Note: the PDK is modified. The flow below ran on ASAP7 with modified .lib files, in which the cells' delays, pin capacitances and power were randomly rescaled. The results are therefore not those of the original ASAP7. The other PDK files (.lef, .gds, wire RC) are unchanged.

==> src/rtl/pc_redirect_sequencer_pkg.sv <==
// Shared CPU constants for the PC sequencer: widths, fetch stride, reset PC and state encoding.
package pc_redirect_sequencer_pkg;

  localparam int unsigned PC_W      = 32;
  localparam int unsigned PC_STRIDE = 4;

  localparam logic [PC_W-1:0] RESET_PC_DEFAULT = 32'h0000_0000;

  typedef enum logic {
    ST_EMPTY = 1'b0,
    ST_HELD  = 1'b1
  } redirect_state_e;

endpackage

==> src/rtl/pc_redirect_sequencer_pc_incrementer.sv <==
// Sequential successor adder (pc + instruction stride), kept apart so it can be shared later.
module pc_incrementer
  import pc_redirect_sequencer_pkg::*;
(
  input  logic [PC_W-1:0] pc,
  output logic [PC_W-1:0] pc_next
);

  assign pc_next = pc + PC_W'(PC_STRIDE);

endmodule

==> src/rtl/pc_redirect_sequencer.sv <==
// Architectural PC owner: sequential advance plus a one-entry buffered redirect slot
// committed on the control unit's pc_write strobe, with sticky misaligned-target capture.
module pc_redirect_sequencer
  import pc_redirect_sequencer_pkg::*;
#(
  parameter logic [PC_W-1:0] RESET_PC = RESET_PC_DEFAULT
) (
  input  logic            CLK,
  input  logic            RST,
  input  logic            pc_write,
  input  logic            redirect_valid,
  input  logic [PC_W-1:0] redirect_target,
  output logic            redirect_ready,
  output logic [PC_W-1:0] pc,
  output logic [PC_W-1:0] pc_plus4,
  output logic            redirect_pending,
  output logic            misalign_err,
  output logic [PC_W-1:0] err_target
);

  redirect_state_e state_q, state_d;
  logic [PC_W-1:0] pc_q, pc_d;
  logic [PC_W-1:0] pend_target_q, pend_target_d;
  logic            misalign_err_q, misalign_err_d;
  logic [PC_W-1:0] err_target_q, err_target_d;

  logic accept;
  logic target_aligned;

  pc_incrementer u_pc_incrementer (
    .pc      (pc_q),
    .pc_next (pc_plus4)
  );

  // Slot frees in the same cycle it is consumed; no path from redirect_valid.
  assign redirect_ready = (state_q == ST_EMPTY) || pc_write;
  assign accept         = redirect_valid && redirect_ready;
  assign target_aligned = (redirect_target[1:0] == 2'b00);

  always_comb begin
    state_d        = state_q;
    pc_d           = pc_q;
    pend_target_d  = pend_target_q;
    misalign_err_d = misalign_err_q;
    err_target_d   = err_target_q;

    unique case (state_q)
      ST_EMPTY: begin
        if (pc_write) begin
          pc_d = (accept && target_aligned) ? redirect_target : pc_plus4;
        end else if (accept && target_aligned) begin
          pend_target_d = redirect_target;
          state_d       = ST_HELD;
        end
      end
      ST_HELD: begin
        if (pc_write) begin
          // Older buffered target always commits before a newly accepted one.
          pc_d = pend_target_q;
          if (accept && target_aligned) begin
            pend_target_d = redirect_target;
          end else begin
            state_d = ST_EMPTY;
          end
        end
      end
      default: state_d = ST_EMPTY;
    endcase

    // Misaligned targets complete the handshake but only record the error.
    if (accept && !target_aligned) begin
      misalign_err_d = 1'b1;
      if (!misalign_err_q) begin
        err_target_d = redirect_target;
      end
    end
  end

  always_ff @(posedge CLK or posedge RST) begin
    if (RST) begin
      state_q        <= ST_EMPTY;
      pc_q           <= RESET_PC;
      pend_target_q  <= '0;
      misalign_err_q <= 1'b0;
      err_target_q   <= '0;
    end else begin
      state_q        <= state_d;
      pc_q           <= pc_d;
      pend_target_q  <= pend_target_d;
      misalign_err_q <= misalign_err_d;
      err_target_q   <= err_target_d;
    end
  end

  assign pc               = pc_q;
  assign redirect_pending = (state_q == ST_HELD);
  assign misalign_err     = misalign_err_q;
  assign err_target       = err_target_q;

endmodule

==> config.mk <==
export PLATFORM = asap7
export DESIGN_NAME = pc_redirect_sequencer
export DESIGN_NICKNAME = d
export VERILOG_FILES = /design/src/rtl/pc_redirect_sequencer_pkg.sv /design/src/rtl/pc_redirect_sequencer_pc_incrementer.sv /design/src/rtl/pc_redirect_sequencer.sv
export SDC_FILE = /design/constraint.sdc
export NUM_CORES = 1
export LEC_CHECK = 0
export BUFFER_PORTS_ARGS = -buffer_cell BUFx2_ASAP7_75t_R
export CAP_MARGIN = 20
export CORE_MARGIN = 3
export CORE_UTILIZATION = 56
export CORNER = TC
export DETAILED_ROUTE_END_ITERATION = 8
export PLACE_DENSITY = 0.89
export SLEW_MARGIN = 10
export SYNTH_ARGS = -nofsm -noshare
export SYNTH_HDL_FRONTEND = slang
export SYNTH_SLANG_ARGS = --single-unit
export TC_NLDM_LIB_FILES = /design/modified/asap7sc7p5t_AO_RVT_TT_nldm_211120.lib /design/modified/asap7sc7p5t_INVBUF_RVT_TT_nldm_220122.lib /design/modified/asap7sc7p5t_OA_RVT_TT_nldm_211120.lib /design/modified/asap7sc7p5t_SIMPLE_RVT_TT_nldm_211120.lib /design/modified/asap7sc7p5t_SEQ_RVT_TT_nldm_220123.lib
==> constraint.sdc <==
# times in ps, capacitances in fF
create_clock -name CLK -period 300 [get_ports CLK]
set_clock_uncertainty 10 [all_clocks]
set_input_delay 60 -clock CLK [delete_from_list [all_inputs] [get_ports CLK]]
set_output_delay 60 -clock CLK [all_outputs]
set_load 0.5 [all_outputs]
==> asap7_excerpts/config.mk <==
# From asap7/config.mk (excerpt)
# The design's config.mk overrides what is set with ?=.
export DONT_USE_CELLS          = *x1p*_ASAP7* *xp*_ASAP7*
export DONT_USE_CELLS          += SDF* ICG*
export IO_PLACER_H             ?= M4
export IO_PLACER_V             ?= M5
export PLACE_DENSITY ?= 0.60
export MIN_ROUTING_LAYER       ?= M2
export MIN_CLK_ROUTING_LAYER   ?= M4
export MAX_ROUTING_LAYER       ?= M7
==> asap7_excerpts/tech.lef <==
# From asap7/lef/asap7_tech_1x_201209.lef (excerpt)
LAYER M1
  TYPE ROUTING ;
  DIRECTION VERTICAL ;
  PITCH 0.036 ;
  WIDTH 0.018 ;
END M1
LAYER M2
  TYPE ROUTING ;
  DIRECTION HORIZONTAL ;
  WIDTH 0.018 ;
  PITCH 0.045 0.036 ;
END M2
LAYER M3
  TYPE ROUTING ;
  DIRECTION VERTICAL ;
  PITCH 0.036 ;
  WIDTH 0.018 ;
END M3
LAYER M4
  TYPE ROUTING ;
  DIRECTION HORIZONTAL ;
  PITCH 0.048 ;
  WIDTH 0.024 ;
END M4
LAYER M5
  TYPE ROUTING ;
  DIRECTION VERTICAL ;
  PITCH 0.048 ;
  WIDTH 0.024 ;
END M5
LAYER M6
  TYPE ROUTING ;
  DIRECTION HORIZONTAL ;
  PITCH 0.064 ;
  WIDTH 0.032 ;
END M6
LAYER M7
  TYPE ROUTING ;
  DIRECTION VERTICAL ;
  PITCH 0.064 ;
  WIDTH 0.032 ;
  TYPE ROUTING ;
  DIRECTION VERTICAL ;
END M7
# From asap7/lef/asap7sc7p5t_28_R_1x_220121a.lef (excerpt)
SITE asap7sc7p5t
  CLASS CORE ;
  SIZE 0.054 BY 0.270 ;
END asap7sc7p5t
==> asap7_excerpts/setRC.tcl <==
# From asap7/setRC.tcl (excerpt)
# kohm/um and fF/um, for estimates until the routed wires are extracted.
set_layer_rc -layer M2 -resistance 4.62311E-02 -capacitance 1.84542E-01
set_layer_rc -layer M3 -resistance 3.63251E-02 -capacitance 1.53955E-01
set_layer_rc -layer M4 -resistance 2.03083E-02 -capacitance 1.89434E-01
set_layer_rc -layer M5 -resistance 1.93005E-02 -capacitance 1.71593E-01
set_layer_rc -layer M6 -resistance 1.18619E-02 -capacitance 1.76146E-01
set_layer_rc -layer M7 -resistance 1.25311E-02 -capacitance 1.47030E-01
set_wire_rc -signal -resistance 3.23151E-02 -capacitance 1.73323E-01
set_wire_rc -clock -resistance 5.13971E-02 -capacitance 1.44549E-01
==> asap7_excerpts/modified/cells.lib <==
/* modified .lib (not the original values) */
/* Excerpt of the modified library that the flow read. Cells: for some kinds of gate, the type with
   the most total area after synthesis of run 1. Some cells of the worst setup path after layout of
   run 1 are included. Some of that path's arcs have their delay table, with only the index points
   near the path's slews and loads. Where several tables fit an arc's edges, the slowest sets its
   delay; tables that set no delay on this path are left out. The other tables are samples, cut to
   their first index points. Units and nominal conditions, the same in each file, are given once.
   Everything else is left out. */
/* /design/modified/asap7sc7p5t_AO_RVT_TT_nldm_211120.lib (modified) */
library (asap7sc7p5t_AO_RVT_TT_nldm_211120) {
  delay_model : table_lookup;
  capacitive_load_unit (1,ff);
  leakage_power_unit : "1pW";
  time_unit : "1ps";
  voltage_unit : "1V";
  input_threshold_pct_fall : 50;
  input_threshold_pct_rise : 50;
  nom_voltage : 0.7;
  output_threshold_pct_fall : 50;
  output_threshold_pct_rise : 50;
  slew_lower_threshold_pct_fall : 10;
  slew_lower_threshold_pct_rise : 10;
  slew_upper_threshold_pct_fall : 90;
  slew_upper_threshold_pct_rise : 90;
  lu_table_template (delay_template_7x7_x1) {
    variable_1 : input_net_transition;
    variable_2 : total_output_net_capacitance;
  }
  power_lut_template (power_template_7x7_x1) {
    variable_1 : input_transition_time;
    variable_2 : total_output_net_capacitance;
  }
  cell (AO21x1_ASAP7_75t_R) {
    area : 0.08748;
    leakage_power () {
      value : 80.0798;
    }
    pin (Y) {
      direction : output;
      function : "(A1 * A2) + (B)";
      timing () {
        related_pin : "A1";
        timing_sense : positive_unate;
        timing_type : combinational;
        cell_rise (delay_template_7x7_x1) {
          index_1 ("5, 10, 20");
          index_2 ("0.72, 1.44, 2.88");
          values ( \
            "9.76053, 11.6763, 15.1574", \
            "10.4091, 12.3239, 15.8018", \
            "11.6004, 13.5172, 17.0022" \
          );
        }
      }
      internal_power () {
        related_pin : "B";
        when : "(!A1 * !A2)";
        rise_power (power_template_7x7_x1) {
          index_1 ("5, 10");
          index_2 ("0.72, 1.44, 2.88");
          values ( \
            "0.0919755, 0.0956647, 0.098685", \
            "0.0881899, 0.0916707, 0.094802" \
          );
        }
      }
    }
    pin (A1) {
      direction : input;
      capacitance : 0.617188;
    }
    pin (A2) {
      direction : input;
      capacitance : 0.632722;
    }
    pin (B) {
      direction : input;
      capacitance : 0.633518;
    }
  }
}
/* /design/modified/asap7sc7p5t_INVBUF_RVT_TT_nldm_220122.lib (modified) */
library (asap7sc7p5t_INVBUF_RVT_TT_nldm_211120) {
  lu_table_template (delay_template_7x7_x1) {
    variable_1 : input_net_transition;
    variable_2 : total_output_net_capacitance;
  }
  cell (BUFx2_ASAP7_75t_R) {
    area : 0.0729;
    leakage_power () {
      value : 84.5841;
    }
    pin (Y) {
      direction : output;
      function : "A";
      timing () {
        related_pin : "A";
        timing_sense : positive_unate;
        timing_type : combinational;
        cell_fall (delay_template_7x7_x1) {
          index_1 ("5, 10, 20");
          index_2 ("1.44, 2.88");
          values ( \
            "15.1446, 17.6445", \
            "16.5265, 19.0443", \
            "19.5441, 21.9917" \
          );
        }
      }
    }
    pin (A) {
      direction : input;
      capacitance : 0.475508;
    }
  }
  cell (BUFx3_ASAP7_75t_R) {
    area : 0.08748;
    pin (Y) {
      direction : output;
      function : "A";
      timing () {
        related_pin : "A";
        timing_sense : positive_unate;
        timing_type : combinational;
        cell_fall (delay_template_7x7_x1) {
          index_1 ("20, 40");
          index_2 ("1.44, 2.88");
          values ( \
            "18.0585, 19.8738", \
            "23.1475, 25.0572" \
          );
        }
      }
    }
    pin (A) {
      direction : input;
      capacitance : 0.560335;
    }
  }
  cell (INVx1_ASAP7_75t_R) {
    area : 0.04374;
    leakage_power () {
      value : 33.7648;
    }
    pin (Y) {
      direction : output;
      function : "!A";
      timing () {
        related_pin : "A";
        timing_sense : negative_unate;
        timing_type : combinational;
        cell_rise (delay_template_7x7_x1) {
          index_1 ("5, 10");
          index_2 ("0.72, 1.44, 2.88");
          values ( \
            "5.38758, 7.67618, 12.1489", \
            "6.7855, 9.0604, 13.5041" \
          );
        }
      }
    }
    pin (A) {
      direction : input;
      capacitance : 0.52074;
    }
  }
}
/* /design/modified/asap7sc7p5t_OA_RVT_TT_nldm_211120.lib (modified) */
library (asap7sc7p5t_OA_RVT_TT_nldm_211120) {
  lu_table_template (delay_template_7x7_x1) {
    variable_1 : input_net_transition;
    variable_2 : total_output_net_capacitance;
  }
  power_lut_template (power_template_7x7_x1) {
    variable_1 : input_transition_time;
    variable_2 : total_output_net_capacitance;
  }
  cell (OA21x2_ASAP7_75t_R) {
    area : 0.10206;
    leakage_power () {
      value : 197.382;
    }
    pin (Y) {
      direction : output;
      function : "(A1 * B) + (A2 * B)";
      timing () {
        related_pin : "A1";
        timing_sense : positive_unate;
        timing_type : combinational;
        cell_rise (delay_template_7x7_x1) {
          index_1 ("5, 10, 20");
          index_2 ("1.44, 2.88");
          values ( \
            "13.252, 15.569", \
            "14.2075, 16.5229", \
            "16.2873, 18.5675" \
          );
        }
      }
      internal_power () {
        related_pin : "B";
        when : "(!A1 * A2)";
        rise_power (power_template_7x7_x1) {
          index_1 ("5, 10");
          index_2 ("1.44, 2.88, 5.76");
          values ( \
            "0.176781, 0.185324, 0.193991", \
            "0.173012, 0.181298, 0.190186" \
          );
        }
      }
    }
    pin (A1) {
      direction : input;
      capacitance : 0.532497;
    }
    pin (A2) {
      direction : input;
      capacitance : 0.561495;
    }
    pin (B) {
      direction : input;
      capacitance : 0.549748;
    }
  }
}
/* /design/modified/asap7sc7p5t_SIMPLE_RVT_TT_nldm_211120.lib (modified) */
library (asap7sc7p5t_SIMPLE_RVT_TT_nldm_211120) {
  lu_table_template (delay_template_7x7_x1) {
    variable_1 : input_net_transition;
    variable_2 : total_output_net_capacitance;
  }
  cell (AND3x1_ASAP7_75t_R) {
    area : 0.08748;
    leakage_power () {
      value : 69.5244;
    }
    pin (Y) {
      direction : output;
      function : "(A * B * C)";
      timing () {
        related_pin : "A";
        timing_sense : positive_unate;
        timing_type : combinational;
        cell_rise (delay_template_7x7_x1) {
          index_1 ("5, 10");
          index_2 ("0.72, 1.44");
          values ( \
            "14.8942, 17.4662", \
            "15.7753, 18.3795" \
          );
        }
      }
    }
    pin (A) {
      direction : input;
      capacitance : 0.631038;
    }
    pin (B) {
      direction : input;
      capacitance : 0.591726;
    }
    pin (C) {
      direction : input;
      capacitance : 0.59095;
    }
  }
  cell (NAND2x1_ASAP7_75t_R) {
    area : 0.08748;
    leakage_power () {
      value : 59.3031;
    }
    pin (Y) {
      direction : output;
      function : "(!A) + (!B)";
      timing () {
        related_pin : "A";
        timing_sense : negative_unate;
        timing_type : combinational;
        cell_rise (delay_template_7x7_x1) {
          index_1 ("5, 10");
          index_2 ("0.72, 1.44, 2.88");
          values ( \
            "5.60363, 7.2043, 10.3263", \
            "6.52995, 8.18316, 11.2947" \
          );
        }
      }
    }
    pin (A) {
      direction : input;
      capacitance : 0.762441;
    }
    pin (B) {
      direction : input;
      capacitance : 0.762555;
    }
  }
  cell (NOR2x1_ASAP7_75t_R) {
    area : 0.08748;
    leakage_power () {
      value : 62.3677;
    }
    pin (Y) {
      direction : output;
      function : "(!A * !B)";
    }
    pin (A) {
      direction : input;
      capacitance : 0.841142;
    }
    pin (B) {
      direction : input;
      capacitance : 0.854431;
    }
  }
  cell (NOR2x2_ASAP7_75t_R) {
    area : 0.1458;
    pin (Y) {
      direction : output;
      function : "(!A * !B)";
      timing () {
        related_pin : "A";
        timing_sense : negative_unate;
        timing_type : combinational;
        cell_rise (delay_template_7x7_x1) {
          index_1 ("5, 10, 20");
          index_2 ("5.76, 11.52");
          values ( \
            "15.8421, 25.7643", \
            "17.2099, 27.14", \
            "19.6394, 29.6086" \
          );
        }
      }
    }
    pin (A) {
      direction : input;
      capacitance : 1.62186;
    }
    pin (B) {
      direction : input;
      capacitance : 1.7227;
    }
  }
  cell (OR3x1_ASAP7_75t_R) {
    area : 0.08748;
    leakage_power () {
      value : 55.3204;
    }
    pin (Y) {
      direction : output;
      function : "(A) + (B) + (C)";
    }
    pin (A) {
      direction : input;
      capacitance : 0.627;
    }
    pin (B) {
      direction : input;
      capacitance : 0.586246;
    }
    pin (C) {
      direction : input;
      capacitance : 0.586549;
    }
  }
  cell (OR4x2_ASAP7_75t_R) {
    area : 0.11664;
    pin (Y) {
      direction : output;
      function : "(A) + (B) + (C) + (D)";
      timing () {
        related_pin : "A";
        timing_sense : positive_unate;
        timing_type : combinational;
        cell_fall (delay_template_7x7_x1) {
          index_1 ("5, 10, 20");
          index_2 ("2.88, 5.76");
          values ( \
            "31.2938, 36.4028", \
            "31.8636, 36.9619", \
            "33.3771, 38.4899" \
          );
        }
      }
    }
    pin (A) {
      direction : input;
      capacitance : 0.629907;
    }
    pin (B) {
      direction : input;
      capacitance : 0.584672;
    }
    pin (C) {
      direction : input;
      capacitance : 0.581223;
    }
    pin (D) {
      direction : input;
      capacitance : 0.599682;
    }
  }
  cell (TIEHIx1_ASAP7_75t_R) {
    area : 0.04374;
    leakage_power () {
      value : 0.648856;
    }
    pin (H) {
      direction : output;
      function : "1";
    }
  }
  cell (XNOR2x2_ASAP7_75t_R) {
    area : 0.16038;
    leakage_power () {
      value : 236.537;
    }
    pin (Y) {
      direction : output;
      function : "(A * B) + (!A * !B)";
      timing () {
        related_pin : "A";
        timing_sense : negative_unate;
        timing_type : combinational;
        when : "!B";
        cell_fall (delay_template_7x7_x1) {
          index_1 ("10, 20, 40");
          index_2 ("1.44, 2.88");
          values ( \
            "24.8032, 27.3449", \
            "26.9774, 29.5084", \
            "30.2402, 32.7746" \
          );
        }
      }
    }
    pin (A) {
      direction : input;
      capacitance : 0.739218;
    }
    pin (B) {
      direction : input;
      capacitance : 0.714664;
    }
  }
}
/* /design/modified/asap7sc7p5t_SEQ_RVT_TT_nldm_220123.lib (modified) */
library (asap7sc7p5t_SEQ_RVT_TT_nldm_220123) {
  lu_table_template (delay_template_7x7) {
    variable_1 : input_net_transition;
    variable_2 : total_output_net_capacitance;
  }
  power_lut_template (passive_power_template_7x1) {
    variable_1 : input_transition_time;
  }
  cell (DFFASRHQNx1_ASAP7_75t_R) {
    area : 0.37908;
    leakage_power () {
      value : 314.525;
    }
    pin (QN) {
      direction : output;
      function : "IQN";
      timing () {
        related_pin : "CLK";
        timing_sense : non_unate;
        timing_type : rising_edge;
        cell_fall (delay_template_7x7) {
          index_1 ("20, 40, 80");
          index_2 ("1.44, 2.88");
          values ( \
            "47.4127, 54.2297", \
            "51.6614, 58.4804", \
            "57.8251, 64.646" \
          );
        }
      }
    }
    pin (CLK) {
      direction : input;
      capacitance : 0.416609;
      internal_power () {
        when : "(!D * !RESETN * !SETN * !QN)";
        rise_power (passive_power_template_7x1) {
          index_1 ("5, 10");
          values ( \
            "0.259004, 0.256185" \
          );
        }
      }
    }
    pin (D) {
      direction : input;
      capacitance : 0.505511;
    }
    pin (RESETN) {
      direction : input;
      capacitance : 0.665811;
    }
    pin (SETN) {
      direction : input;
      capacitance : 0.971505;
    }
    ff (IQN,IQNN) {
      clear : "!SETN";
      clocked_on : "CLK";
      next_state : "!D";
      preset : "!RESETN";
    }
  }
}
(results with the modified .lib)
Word-level counts from Yosys, hierarchy flattened
Index checks and enable logic that the tools add are counted.
{"block": "word_totals", "regBits": 98, "latchBits": 0, "mem_bits_rw": 0, "mem_bits_ro": 0, "output_inout_bits": 99, "elab_cells": 32, "memories": 0}
{"block": "op_classes", "addsub": 1, "multipliers": 0, "div_mod_pow": 0, "n_lt_le_gt_ge": 0, "n_eq_ne": 3, "shift": 0, "mux": 12, "n_bitwise": 2, "reduce_logical": 9}
{"op": "$mux 32", "count": 6}
{"op": "$pmux 32 s2", "count": 2}
{"op": "$add 32x3->32 const B", "count": 1}
{"op": "$ne 2x2->1 const B", "count": 3}
{"op": "$reduce_and 2->1", "count": 3}
{"op": "$logic_and 1x1->1", "count": 3}
{"op": "$mux 1", "count": 3}
{"op": "$logic_not 2->1", "count": 1}
{"op": "$not 1->1", "count": 2}
{"op": "$pmux 1 s2", "count": 1}
{"op": "$logic_not 1->1", "count": 1}
{"op": "$logic_or 1x1->1", "count": 1}

Logic depth before layout (Yosys ltp)
Gate-level depths: netlist of run 1.
{"block": "logic_depth", "word_depth": 7, "ltp_mapped": 8, "mapped_depth_nobuf": 5}

Modules after synthesis
Synthesis of run 1 repeated with hierarchy kept, for this count alone.
{"block": "hier_totals", "cells_unflattened": 657, "hier_area_um2": 96.490}
{"mod": "pc_redirect_sequencer", "n_inst": 1, "cells_per_inst": 579, "area_per_inst_um2": 86.984, "seq_area_each_um2": 37.150}
{"mod": "pc_incrementer", "n_inst": 1, "cells_per_inst": 78, "area_per_inst_um2": 9.506, "seq_area_each_um2": 0.000}

Least setup slack after synthesis of run 1
OpenSTA, ideal clock, no wires.
{"block": "synth_timing", "kind": "register to output", "startpoint": "reg pc_q[9], in the netlist pc[9]", "endpoint": "out pc_plus4[29]", "arrival_time_ps": 188.4, "slack_ps": 41.6, "path_stages_with_launch": 7, "n_path_buf": 1, "path_cell_list": "DFFASRHQNx1 -> OR4x1 -> OR4x1 -> BUFx3 -> OR2x2 -> OR4x1 -> AND2x2"}
{"block": "synth_via", "elab_chain_cells": 1}
{"element": "start: declaration", "line": "pc_redirect_sequencer.sv:22", "rtl": "logic [PC_W-1:0] pc_q, pc_d;"}
{"element": "start signal: assignment", "line": "pc_redirect_sequencer.sv:88", "rtl": "pc_q <= pc_d;"}
{"element": "$add 32x3->32", "line": "pc_redirect_sequencer_pc_incrementer.sv:9", "rtl": "assign pc_next = pc + PC_W'(PC_STRIDE);"}
{"element": "end: declaration", "line": "pc_redirect_sequencer.sv:15", "rtl": "output logic [PC_W-1:0] pc_plus4,"}
No other way between the ends.

Worst setup path in the final report of run 1
{"block": "layout_timing", "startpoint": "reg pc_q[9], in the netlist pc[9]", "endpoint": "out pc_plus4[23]"}
The elaborated chain is that of the path after synthesis.

The excerpt's cells in the synthesized netlist of run 1
{"cell": "DFFASRHQNx1", "count": 98, "area_um2": 37.150}
{"cell": "OA21x2", "count": 68, "area_um2": 6.940}
{"cell": "AO21x1", "count": 60, "area_um2": 5.249}
{"cell": "NAND2x1", "count": 41, "area_um2": 3.587}
{"cell": "INVx1", "count": 71, "area_um2": 3.106}
{"cell": "BUFx2", "count": 36, "area_um2": 2.624}
{"cell": "AND3x1", "count": 28, "area_um2": 2.449}
{"cell": "XNOR2x2", "count": 11, "area_um2": 1.764}
{"cell": "OR3x1", "count": 16, "area_um2": 1.400}
{"cell": "NOR2x1", "count": 9, "area_um2": 0.787}
{"cell": "NOR2x2", "count": 2, "area_um2": 0.292}
{"cell": "BUFx3", "count": 2, "area_um2": 0.175}
{"cell": "TIEHIx1", "count": 1, "area_um2": 0.044}
{"cell": "other types (15)", "count": 99, "area_um2": 12.568}
{"cell": "all cells", "count": 542, "area_um2": 78.134}

Worst setup path after layout of run 1, arc by arc
With extracted wires. A load is pins plus wire; the timer also models wire resistance, so a delay can differ from the table's value at that load.
{"block": "layout_path_start", "kind": "register to output", "launch_clk_at_ps": 51.2}
{"cell": "DFFASRHQNx1", "pins": "CLK->QN", "edge_in_out": "rise->fall", "input_wire_delay_ps": 0.0, "input_slew_ps": 21.5, "fanout": 2, "load_fF": 1.46, "cell_delay_ps": 47.8}
{"cell": "OR4x1", "pins": "C->Y", "edge_in_out": "fall->fall", "input_wire_delay_ps": 0.1, "input_slew_ps": 20.8, "fanout": 2, "load_fF": 1.64, "cell_delay_ps": 30.4}
{"cell": "OR4x2", "pins": "A->Y", "edge_in_out": "fall->fall", "input_wire_delay_ps": 0.1, "input_slew_ps": 14.3, "fanout": 4, "load_fF": 4.08, "cell_delay_ps": 34.1}
{"cell": "BUFx3", "pins": "A->Y", "edge_in_out": "fall->fall", "input_wire_delay_ps": 1.4, "input_slew_ps": 20.3, "fanout": 1, "load_fF": 2.01, "cell_delay_ps": 18.7}
{"cell": "NOR2x2", "pins": "A->Y", "edge_in_out": "fall->rise", "input_wire_delay_ps": 0.3, "input_slew_ps": 8.0, "fanout": 8, "load_fF": 7.20, "cell_delay_ps": 18.5}
{"cell": "XNOR2x2", "pins": "A->Y", "edge_in_out": "rise->fall", "input_wire_delay_ps": 0.8, "input_slew_ps": 33.8, "fanout": 2, "load_fF": 1.22, "cell_delay_ps": 28.8}
{"cell": "BUFx2", "pins": "A->Y", "edge_in_out": "fall->fall", "input_wire_delay_ps": 0.0, "input_slew_ps": 8.0, "fanout": 1, "load_fF": 1.05, "cell_delay_ps": 15.2}
{"block": "layout_path_end", "arrival_time_ps": 247.8, "required_time_ps": 230.0, "slack_ps": -17.8}

(results with the modified .lib)
==> impl_metrics.yaml, run 1 <==
timing:
  worst-slew-pin-transition_ps: 170
  fin_ws_ps: -17.8
  rsz0062_at_grt: "true"
  min_period_over_period_pct: 106
  setup_viol: 18
  slew_headroom_pct: 47.0
  slew_violations: 0
  period_minus_slack_ps: 318
  max_freq_mhz: 3150
  hold_violations: 0
floorplan:
  core_area_sq_um: 133
  die_w_um: 17.8
  rows: 42
  die_area_sq_um: 317
  die_h_um: 17.8
  start_util_pct: 58.5
  io_pins: 135
place:
  dp_hpwl_um: 1580
  port_buffers: 134
  dp_slack_ps: 23.7
  place_inst: 847
  gp_congestion: 0.562
drt:
  dr.pass1.iters: 4
  ant_nets: 0
  wire_per_inst_um: 2.40
  m4_length_um: 385
  wl_m2_um: 664
  drcViolationCount: 0
  drt-vias-per-instance: 7.17
  routed_wl_um: 2130
  vias: 6369
  m3_length_um: 981
  dr.first_iter.drc_count: 202
cts:
  htreeDepth: 3
  insertion_delay_ps: 51
  cts_buffers: 9
  ctsLongestPathBuffers: 2
  clock_sinks: 98
  cts.reportedPaths.clkPinSlew_ps: 22
  cts-root-buf: "BUFx4"
  cts_tree: "done"
critical_path:
  cp_top_family: "simple AND/OR/NAND/NOR gates"
  cp.arrival_ps: 248
  r2r-end: "pend_target_q[3]"
  crit_type: "reg2out"
  end_kind: "output port"
  start_kind: "register"
  path_cells: "OR4x1 -> OR4x2 -> BUFx3 -> NOR2x2 -> XNOR2x2 -> BUFx2"
  crit_fanout: 8
  ff2ff_path_depth: 6
  rrSetupSlack_ps: 63
  r2r_start: "redirect_pending"
  cp.required_ps: 230
  slowest_stage: "DFFASRHQNx1"
  critical-path-max-stage-delay_ps: 48
  critical_path_buf_inv_count: 2
logic_synthesis:
  synth_adder_area_share_pct: 0
  syn_area_sq_um: 78.1
  ys_ff_latch: 98
  synth_compound_area_share_pct: 25.8
  synth_comb_area_leader: "compound AO/OA/AOI/OAI gates"
  synth.avg_cell_area_sq_um: 0.144
  synth_xor_area_share_pct: 3.81
  yosysSeqAreaShare_pct: 47.5
  yosys.area_share.simple_pct: 15.1
  synth_cells: 542
  yosysWarnings: 1
  yosys.cell_types.count: 28
power:
  p_per_area_mw_per_mm2: 12400
  p_leak_nw: 57.7
  max-vdd-ir-drop_v: 0.00462
layout:
  fillCellCount: 648
  drive_above_1_share_pct: 39.4
  mostFrequentLayoutCells: "BUFx2, DFFASRHQNx1, TIEHIx1"
  final_common_cell: "BUFx2"
  diodes: 0
  nets: 836
  final_cells: 888
  final_util_pct: 74.1
  syn2layout_area_growth_pct: 26.6
  multi_input_area_sq_um: 35.0
  seq_area_sq_um: 37.1
status:
  violations: "negative setup slack"
  status: "finished, violations left"
hold_path:
  hold_depth: 2
  min_to: "err_target[11]"
  hp-class: "in2reg"
  min-delay-start: "redirect_target[11]"
grt:
  grt_max_degree: 99
  grt.total_usage_pct: 7.92
  grt_pass1_wl_um: 3240
  grt_pass1_vias: 5803
  grt_overflow: 0
run:
  drv_cap: 0
## what timing repair did
action	CTS	global route
pin swaps	16	16
gates resized for setup	14	11
cloned	0	0
setup buffers	16	10
hold buffers	0	0
endpoints found under the setup margin	21	24
## per-stage QoR
step / power [W] / area, sq um / hold slack (ps) / TNS (ps)
detailed placement: 0.00102 / 94.4 / 29.9 / 0
global route: 0.00128 / 98.9 / 10.6 / -384
CTS: 0.00122 / 97.7 / 13.2 / -208
global placement: 0.00101 / 94.4 / 29.8 / 0
floorplan: 0.000841 / 82.4 / 28.7 / 0
finish: 0.00123 / 98.9 / 13.9 / -237
## synthesized netlist by cell type, drive strengths merged
| cell | number | share of area (%) |
|---|---|---|
| OA21 | 68 | 8.9 |
| OR2 | 10 | 1.1 |
| AND2 | 13 | 1.5 |
| AO221 | 13 | 2.4 |
| BUF | 39 | 3.7 |
| XNOR2 | 17 | 3.6 |
| TIEHI | 1 | 0.056 |
| INV | 71 | 4.0 |
| NOR2 | 11 | 1.4 |
| OA211 | 2 | 0.30 |
| XOR2 | 1 | 0.21 |
| AND3 | 28 | 3.1 |
| OR4 | 9 | 1.2 |
| OA222 | 1 | 0.22 |
| OR5 | 3 | 0.45 |
| OAI22 | 26 | 4.9 |
| AO31 | 2 | 0.60 |
| OR3 | 16 | 1.8 |
| OAI21 | 8 | 1.2 |
| DFFASRHQN | 98 | 48 |
| AO32 | 3 | 0.45 |
| AO21 | 60 | 6.7 |
| NAND2 | 41 | 4.6 |
| AOI21 | 1 | 0.15 |
## worst max-delay path by stage
stage | cells after the start | start | end | slack (ps)
after floorplan | 6 | pc[9] | pc_plus4[29] | 42
after global placement | 6 | pc[6] | pc_plus4[17] | 26
after detailed placement | 6 | pc[6] | pc_plus4[17] | 24
after CTS | 6 | pc[5] | pc_plus4[27] | -16
after global routing | 7 | pc[9] | pc_plus4[27] | -25
final | 6 | pc[9] | pc_plus4[23] | -18
## area by class of cell
class | instances | area share [%]
flip-flops and latches | 98 | 37.6
tie cells | 98 | 4.33
well taps | 84 | 2.48
clock buffers | 14 | 1.56
inverters | 71 | 3.17
multi-input cells | 333 | 35.4
clock inverters | 1 | 0.0737
repair buffers | 189 | 15.4
## flip-flops by register name, summed over array words and instances (netlist names)
name              count
err_target           32
pc                   32
pend_target_q        32
misalign_err          1
redirect_pending      1
## metal layers
metal  GRT usage (%)  vias to the layer above  part of all wire, %
M1                 -                     2246                    -
M2              16.7                     3462                   31
M3              14.9                      571                   46
M4              4.80                       90                   18
M5              2.50                        0                  4.8
M6                 0                        0                    0
M7                 0                        -                    0
## report_power, final
part / total, W / switching [W] / internal (W)
Clock: 0.000193 / 0.000114 / 0.0000782
Sequential: 0.000510 / 0.0000590 / 0.000451
Combinational: 0.000525 / 0.000230 / 0.000295
Total: 0.00123 / 0.000404 / 0.000824
## cells by family (layout without fill, tap and decap cells)
family                    count (synthesis)  after routing
xor gates and xnor gates                 18             18
other                                     1             98
DFF                                      98             98
and+or+nand+nor                         131            131
AOI/OAI and AO/OA                       184            184
buffers and inverters                   110            275
Power figures use the tool's default switching activity.
==> inputs of run 2 (changes only) <==
- ABC_AREA: default -> 1
- CORE_UTILIZATION: 56 -> 57
(results with the modified .lib)
==> run 2 against run 1 <==
- the run now ends clean
- non-clock buffer count fell by 19
- fmax rose by 8.1%
- largest cell class is now multi-input combinational cells
- combinational power fell by 9.1%
- cell area rose by 7.8%
- total power fell by 2.7%
- register-to-register slack barely moved
- worst setup slack improved by 24 ps
- wire length rose by 5.7%
==> impl_metrics.yaml, run 2 <==
layout:
  nets: 942
  fillCellCount: 758
  diodes: 0
  final_util_pct: 70.9
  final_area_sq_um: 107
  drive_above_1_share_pct: 32.3
  syn2layout_area_growth_pct: 21.8
  final_cells: 1001
  mostFrequentLayoutCells: "BUFx2, INVx1, DFFASRHQNx1, TIEHIx1, NOR2x1"
  final_common_cell: "BUFx2"
cts:
  cts_tree: "done"
  postCtsHoldBufs: 0
  cts.reportedPaths.clkPinSlew_ps: 24
  ctsLongestPathBuffers: 2
  clock_sinks: 98
  htreeDepth: 3
  cts-root-buf: "BUFx4"
  insertion_delay_ps: 52
  cts_buffers: 9
logic_synthesis:
  synth.avg_cell_area_sq_um: 0.132
  synth_area_leaders: "DFFASRHQNx1, NOR2x1, NAND2x1"
  yosysWarnings: 1
  yosysMostFrequentCell: "INVx1"
  synth_cells: 661
  synth-async-reset-ratio_pct: 100
  yosysTopAreaCellShare_pct: 42.4
  yosysSeqAreaShare_pct: 42.4
  ys_ff_latch: 98
  synth.top_cells.by_count: "INVx1, DFFASRHQNx1, NOR2x1, NAND2x1, AO21x1"
  synth_top_area_cell: "DFFASRHQNx1"
  synthFlopType: "DFFASRHQNx1"
  yosys.cell_types.count: 32
  syn_area_sq_um: 87.5
floorplan:
  io_pins: 135
  start_util_pct: 58.3
  die_w_um: 18.4
  die_area_sq_um: 338
  rows: 45
  core_area_sq_um: 150
  die_h_um: 18.4
timing:
  rsz0062_at_grt: "true"
  slew_headroom_pct: 62.8
  period_minus_slack_ps: 294
  fin_ws_ps: 5.90
  min_period_over_period_pct: 98.0
  worst-slew-pin-transition_ps: 119
  max_freq_mhz: 3400
  hold_violations: 0
  slew_violations: 0
  finalSetupTns_ps: 0
  setup_viol: 0
grt:
  grt.total_usage_pct: 7.76
  grt_pass1_wl_um: 3350
  grt_overflow: 0
  grt_max_degree: 44
  grt_pass1_vias: 6008
power:
  p_per_area_mw_per_mm2: 11200
  p_leak_nw: 58.0
  max-vdd-ir-drop_v: 0.00327
drt:
  dr.pass1.iters: 4
  wire_per_inst_um: 2.25
  dr.first_iter.drc_count: 147
  drt-vias-per-instance: 6.80
  drcViolationCount: 0
  routed_wl_um: 2250
  ant_nets: 0
  vias: 6805
status:
  status: "finished, final reports clean"
critical_path:
  slowest_stage: "DFFASRHQNx1"
  end_kind: "output port"
  critical_path_buf_inv_count: 2
  crit_fanout: 4
  start_kind: "register"
  cp.required_ps: 230
  cp_top_family: "simple AND/OR/NAND/NOR gates"
  critical-path-max-stage-delay_ps: 53
  path_cells: "NOR2x2 -> AND2x2 -> NAND2x1 -> INVx2 -> NAND2x1 -> OR2x2 -> AND2x2 -> BUFx2"
  crit_type: "reg2out"
  cp.arrival_ps: 224
run:
  drv_cap: 0
place:
  dp_hpwl_um: 1770
  place_inst: 961
  port_buffers: 134
  placed_area_sq_um: 102
  dp_slack_ps: 41.6
  gp_congestion: 0.569
hold_path:
  hp-class: "in2reg"
run 2: changes by cell type in the layout (fill, tap and decap cells not counted), sizes merged, moves of 19 or more:
cell and change:
NAND2 +40, AO21 +39, BUF -19, NOR2 +80, OA21 -46, INV +42
run 2: per-layer routing:
metal,share of wire (%),wire (um),global-route usage [%]
M7,0,0,0
M6,0,0,0
M2,33,746,16.5
M4,14,315,3.19
M3,47,1060,14.9
M5,5.8,131,3.36
run 2: layout make-up:
| cell class | count | area (sq um) | share of cell area, % |
|---|---|---|---|
| clock buffers | 14 | 2.04 | 1.92 |
| clock inverters | 2 | 0.219 | 0.205 |
| inverters | 112 | 5.07 | 4.76 |
| multi-input cells | 417 | 41.8 | 39.2 |
| flip-flops and latches | 98 | 37.1 | 34.9 |
| well taps | 90 | 2.62 | 2.46 |
| tie cells | 98 | 4.29 | 4.02 |
| repair buffers | 170 | 13.4 | 12.6 |
run 2: cells by family after synthesis:
family                 share of synthesized area, %
AO/OA/AOI/OAI                                  22.0
XOR/XNOR                                       1.83
buffers and inverters                          9.96
flip-flops                                     42.4
other                                        0.0500
AND/OR/NAND/NOR                                23.7
run 2: path summary, 6_finish.rpt:
check | to | slack [ps] | cells past startpoint | from
worst max-delay path | pc_plus4[26] | 6 | 8 | pc[2]
worst min-delay path | pend_target_q[13] | 9 | 2 | redirect_target[13]
worst max register to register | pc[24] | 64 | 8 | redirect_pending
worst min register to register | pend_target_q[1] | 34 | 1 | pend_target_q[1]
max in group asynchronous | pc[10] | 177 | 3 | RST
min in group asynchronous | pend_target_q[18] | 22 | 2 | RST
run 2: timing repair:
action | CTS | global route
endpoints found under the hold margin | 0 | 0
pin swaps | 0 | 2
resized for setup | 0 | 4
setup buffers | 9 | 15
endpoints found under the setup margin | 14 | 11
run 2: where the power goes:
part	switching (W)	total, W	internal (W)
logic	0.000235	0.000477	0.000242
clock network	0.000127	0.000242	0.000115
registers	0.0000658	0.000476	0.000410
total	0.000427	0.00120	0.000767
run 2: metrics by stage:
stage	hold WS [ps]	power, W
2_1_floorplan	31.4	0.000779
3_3_place_gp	34.1	0.000922
3_5_place_dp	33.4	0.000929
4_1_cts	8.03	0.00118
5_1_grt	5.40	0.00124
6_report	9.34	0.00120
==> inputs of run 3 (changes only) <==
- SETUP_SLACK_MARGIN: default -> 30.0
- SLEW_MARGIN: 10 -> 20
(results with the modified .lib)
==> run 3 against run 2 <==
- clock power about the same
- total power increased by 5.2%
- die area unchanged
- largest power group unchanged
- largest cell class unchanged
- critical path depth unchanged
- hold slack got worse by 1.3 ps
==> impl_metrics.yaml, run 3 (synthesized netlist as in run 2, its figures left out) <==
status:
  status: "finished, final reports clean"
critical_path:
  crit_fanout: 5
  critical-path-max-stage-delay_ps: 56
  path_cells: "NOR2x1 -> AND2x2 -> NAND2x2 -> INVx2 -> NAND2x2 -> OR2x2 -> AND2x2 -> BUFx2"
  cp_top_family: "simple AND/OR/NAND/NOR gates"
  slowest_stage: "DFFASRHQNx1"
  start_kind: "register"
  cp.arrival_ps: 220
  crit_type: "reg2out"
  cp.required_ps: 230
  end_kind: "output port"
  critical_path_buf_inv_count: 2
run:
  drv_cap: 0
grt:
  grt.total_usage_pct: 8.03
  grt_use_m2_pct: 17.1
  grt_pass1_vias: 6257
  top_usage_layer: "M2"
  grt_max_degree: 44
  grt_pass1_wl_um: 3490
  use_m4_pct: 3.01
  grt_overflow: 0
  grtUsagem3_pct: 15.7
cts:
  postCtsHoldBufs: 0
  cts.reportedPaths.clkPinSlew_ps: 24
  cts_tree: "done"
  htreeDepth: 3
  cts_buffers: 9
  insertion_delay_ps: 54
  ctsLongestPathBuffers: 2
  clock_sinks: 98
  cts-root-buf: "BUFx4"
layout:
  syn2layout_area_growth_pct: 27.9
  fillCellCount: 650
  mostFrequentLayoutCells: "BUFx2, DFFASRHQNx1, TIEHIx1"
  nets: 986
  drive_above_1_share_pct: 38.1
  final_common_cell: "BUFx2"
  diodes: 0
  final_util_pct: 74.5
drt:
  drt-vias-per-instance: 6.97
  wire_per_inst_um: 2.38
  dr.first_iter.drc_count: 158
  vias: 7282
  dr.pass1.iters: 4
  drcViolationCount: 0
  routed_wl_um: 2490
  ant_nets: 0
timing:
  worst-slew-pin-transition_ps: 120
  period_minus_slack_ps: 290
  rsz0062_at_grt: "true"
  slew_headroom_pct: 62.4
  setup_viol: 0
  hold_violations: 0
  max_freq_mhz: 3450
  min_period_over_period_pct: 96.5
  finalSetupTns_ps: 0
  slew_violations: 0
floorplan:
  die_area_sq_um: 338
  start_util_pct: 58.3
  io_pins: 135
  die_h_um: 18.4
  rows: 45
  core_area_sq_um: 150
  die_w_um: 18.4
hold_path:
  hp-class: "in2reg"
power:
  max-vdd-ir-drop_v: 0.00388
  p_per_area_mw_per_mm2: 11200
  p_leak_nw: 63.7
place:
  gp_congestion: 0.569
  dp_hpwl_um: 1770
  port_buffers: 134
## run 3: changes by cell type in the layout (fill, tap and decap cells not counted)
cell,previous run,this run
NAND3x2,0,1
NAND2x2,4,13
INVx2,5,16
NOR2x1,87,82
BUFx3,28,83
NAND3x1,10,9
NOR2x2,4,9
BUFx2,135,120
INVx1,105,94
BUFx6f,8,12
NAND2x1,77,68
## run 3: report_power, final
part	switching, W	internal, W	total [W]
clock	0.000127	0.000115	0.000242
combinational	0.000261	0.000279	0.000540
sequential	0.0000649	0.000410	0.000475
total	0.000453	0.000804	0.00126
## run 3: path summary, 6_finish.rpt
path / startpoint / to / slack, ps / depth (start not counted)
worst max-delay path: pc[5] / pc_plus4[27] / 10 / 8
max in group asynchronous: RST / pend_target_q[6] / 178 / 3
worst min-delay path: redirect_target[28] / pend_target_q[28] / 8 / 2
worst max register to register: redirect_pending / pc[30] / 56 / 8
min in group asynchronous: RST / pend_target_q[18] / 23 / 2
worst min register to register: pend_target_q[22] / pc[22] / 34 / 2
## run 3: repair_timing
| item | CTS | global route |
|---|---|---|
| pin swaps | 17 | 31 |
| resized for setup | 28 | 23 |
| endpoints found under the setup margin | 25 | 26 |
| setup buffers | 40 | 28 |
## run 3: cell type report
class	instances	area (sq um)	area share, %
multi-input combinational	417	42.7	38.2
sequential	98	37.1	33.2
timing repair buffer	214	17.7	15.8
inverter	112	5.23	4.67
tie	98	4.29	3.83
tap	90	2.62	2.34
clock buffer	14	2.04	1.82
clock inverter	2	0.219	0.195
## run 3: per-layer routing
| layer | wire length [um] | share of wire [%] |
|---|---|---|
| M4 | 366 | 15 |
| M7 | 0 | 0 |
| M5 | 140 | 5.6 |
| M2 | 774 | 31 |
| M6 | 0 | 0 |
| M3 | 1210 | 49 |
## run 3: through the flow
step | total power, W | worst slack, ps | instances | instance area (sq um) | hold slack [ps]
after global routing | 0.00130 | 3.07 | 1045 | 112 | 5.27
after global placement | 0.000922 | 43.7 | 961 | 102 | 34.1
after detailed placement | 0.000929 | 41.6 | 961 | 102 | 33.4
after floorplan | 0.000779 | 47.0 | 758 | 91.8 | 31.4
after CTS | 0.00121 | 12.6 | 1017 | 109 | 8.03
final | 0.00126 | 10.5 | 1045 | 112 | 8.06
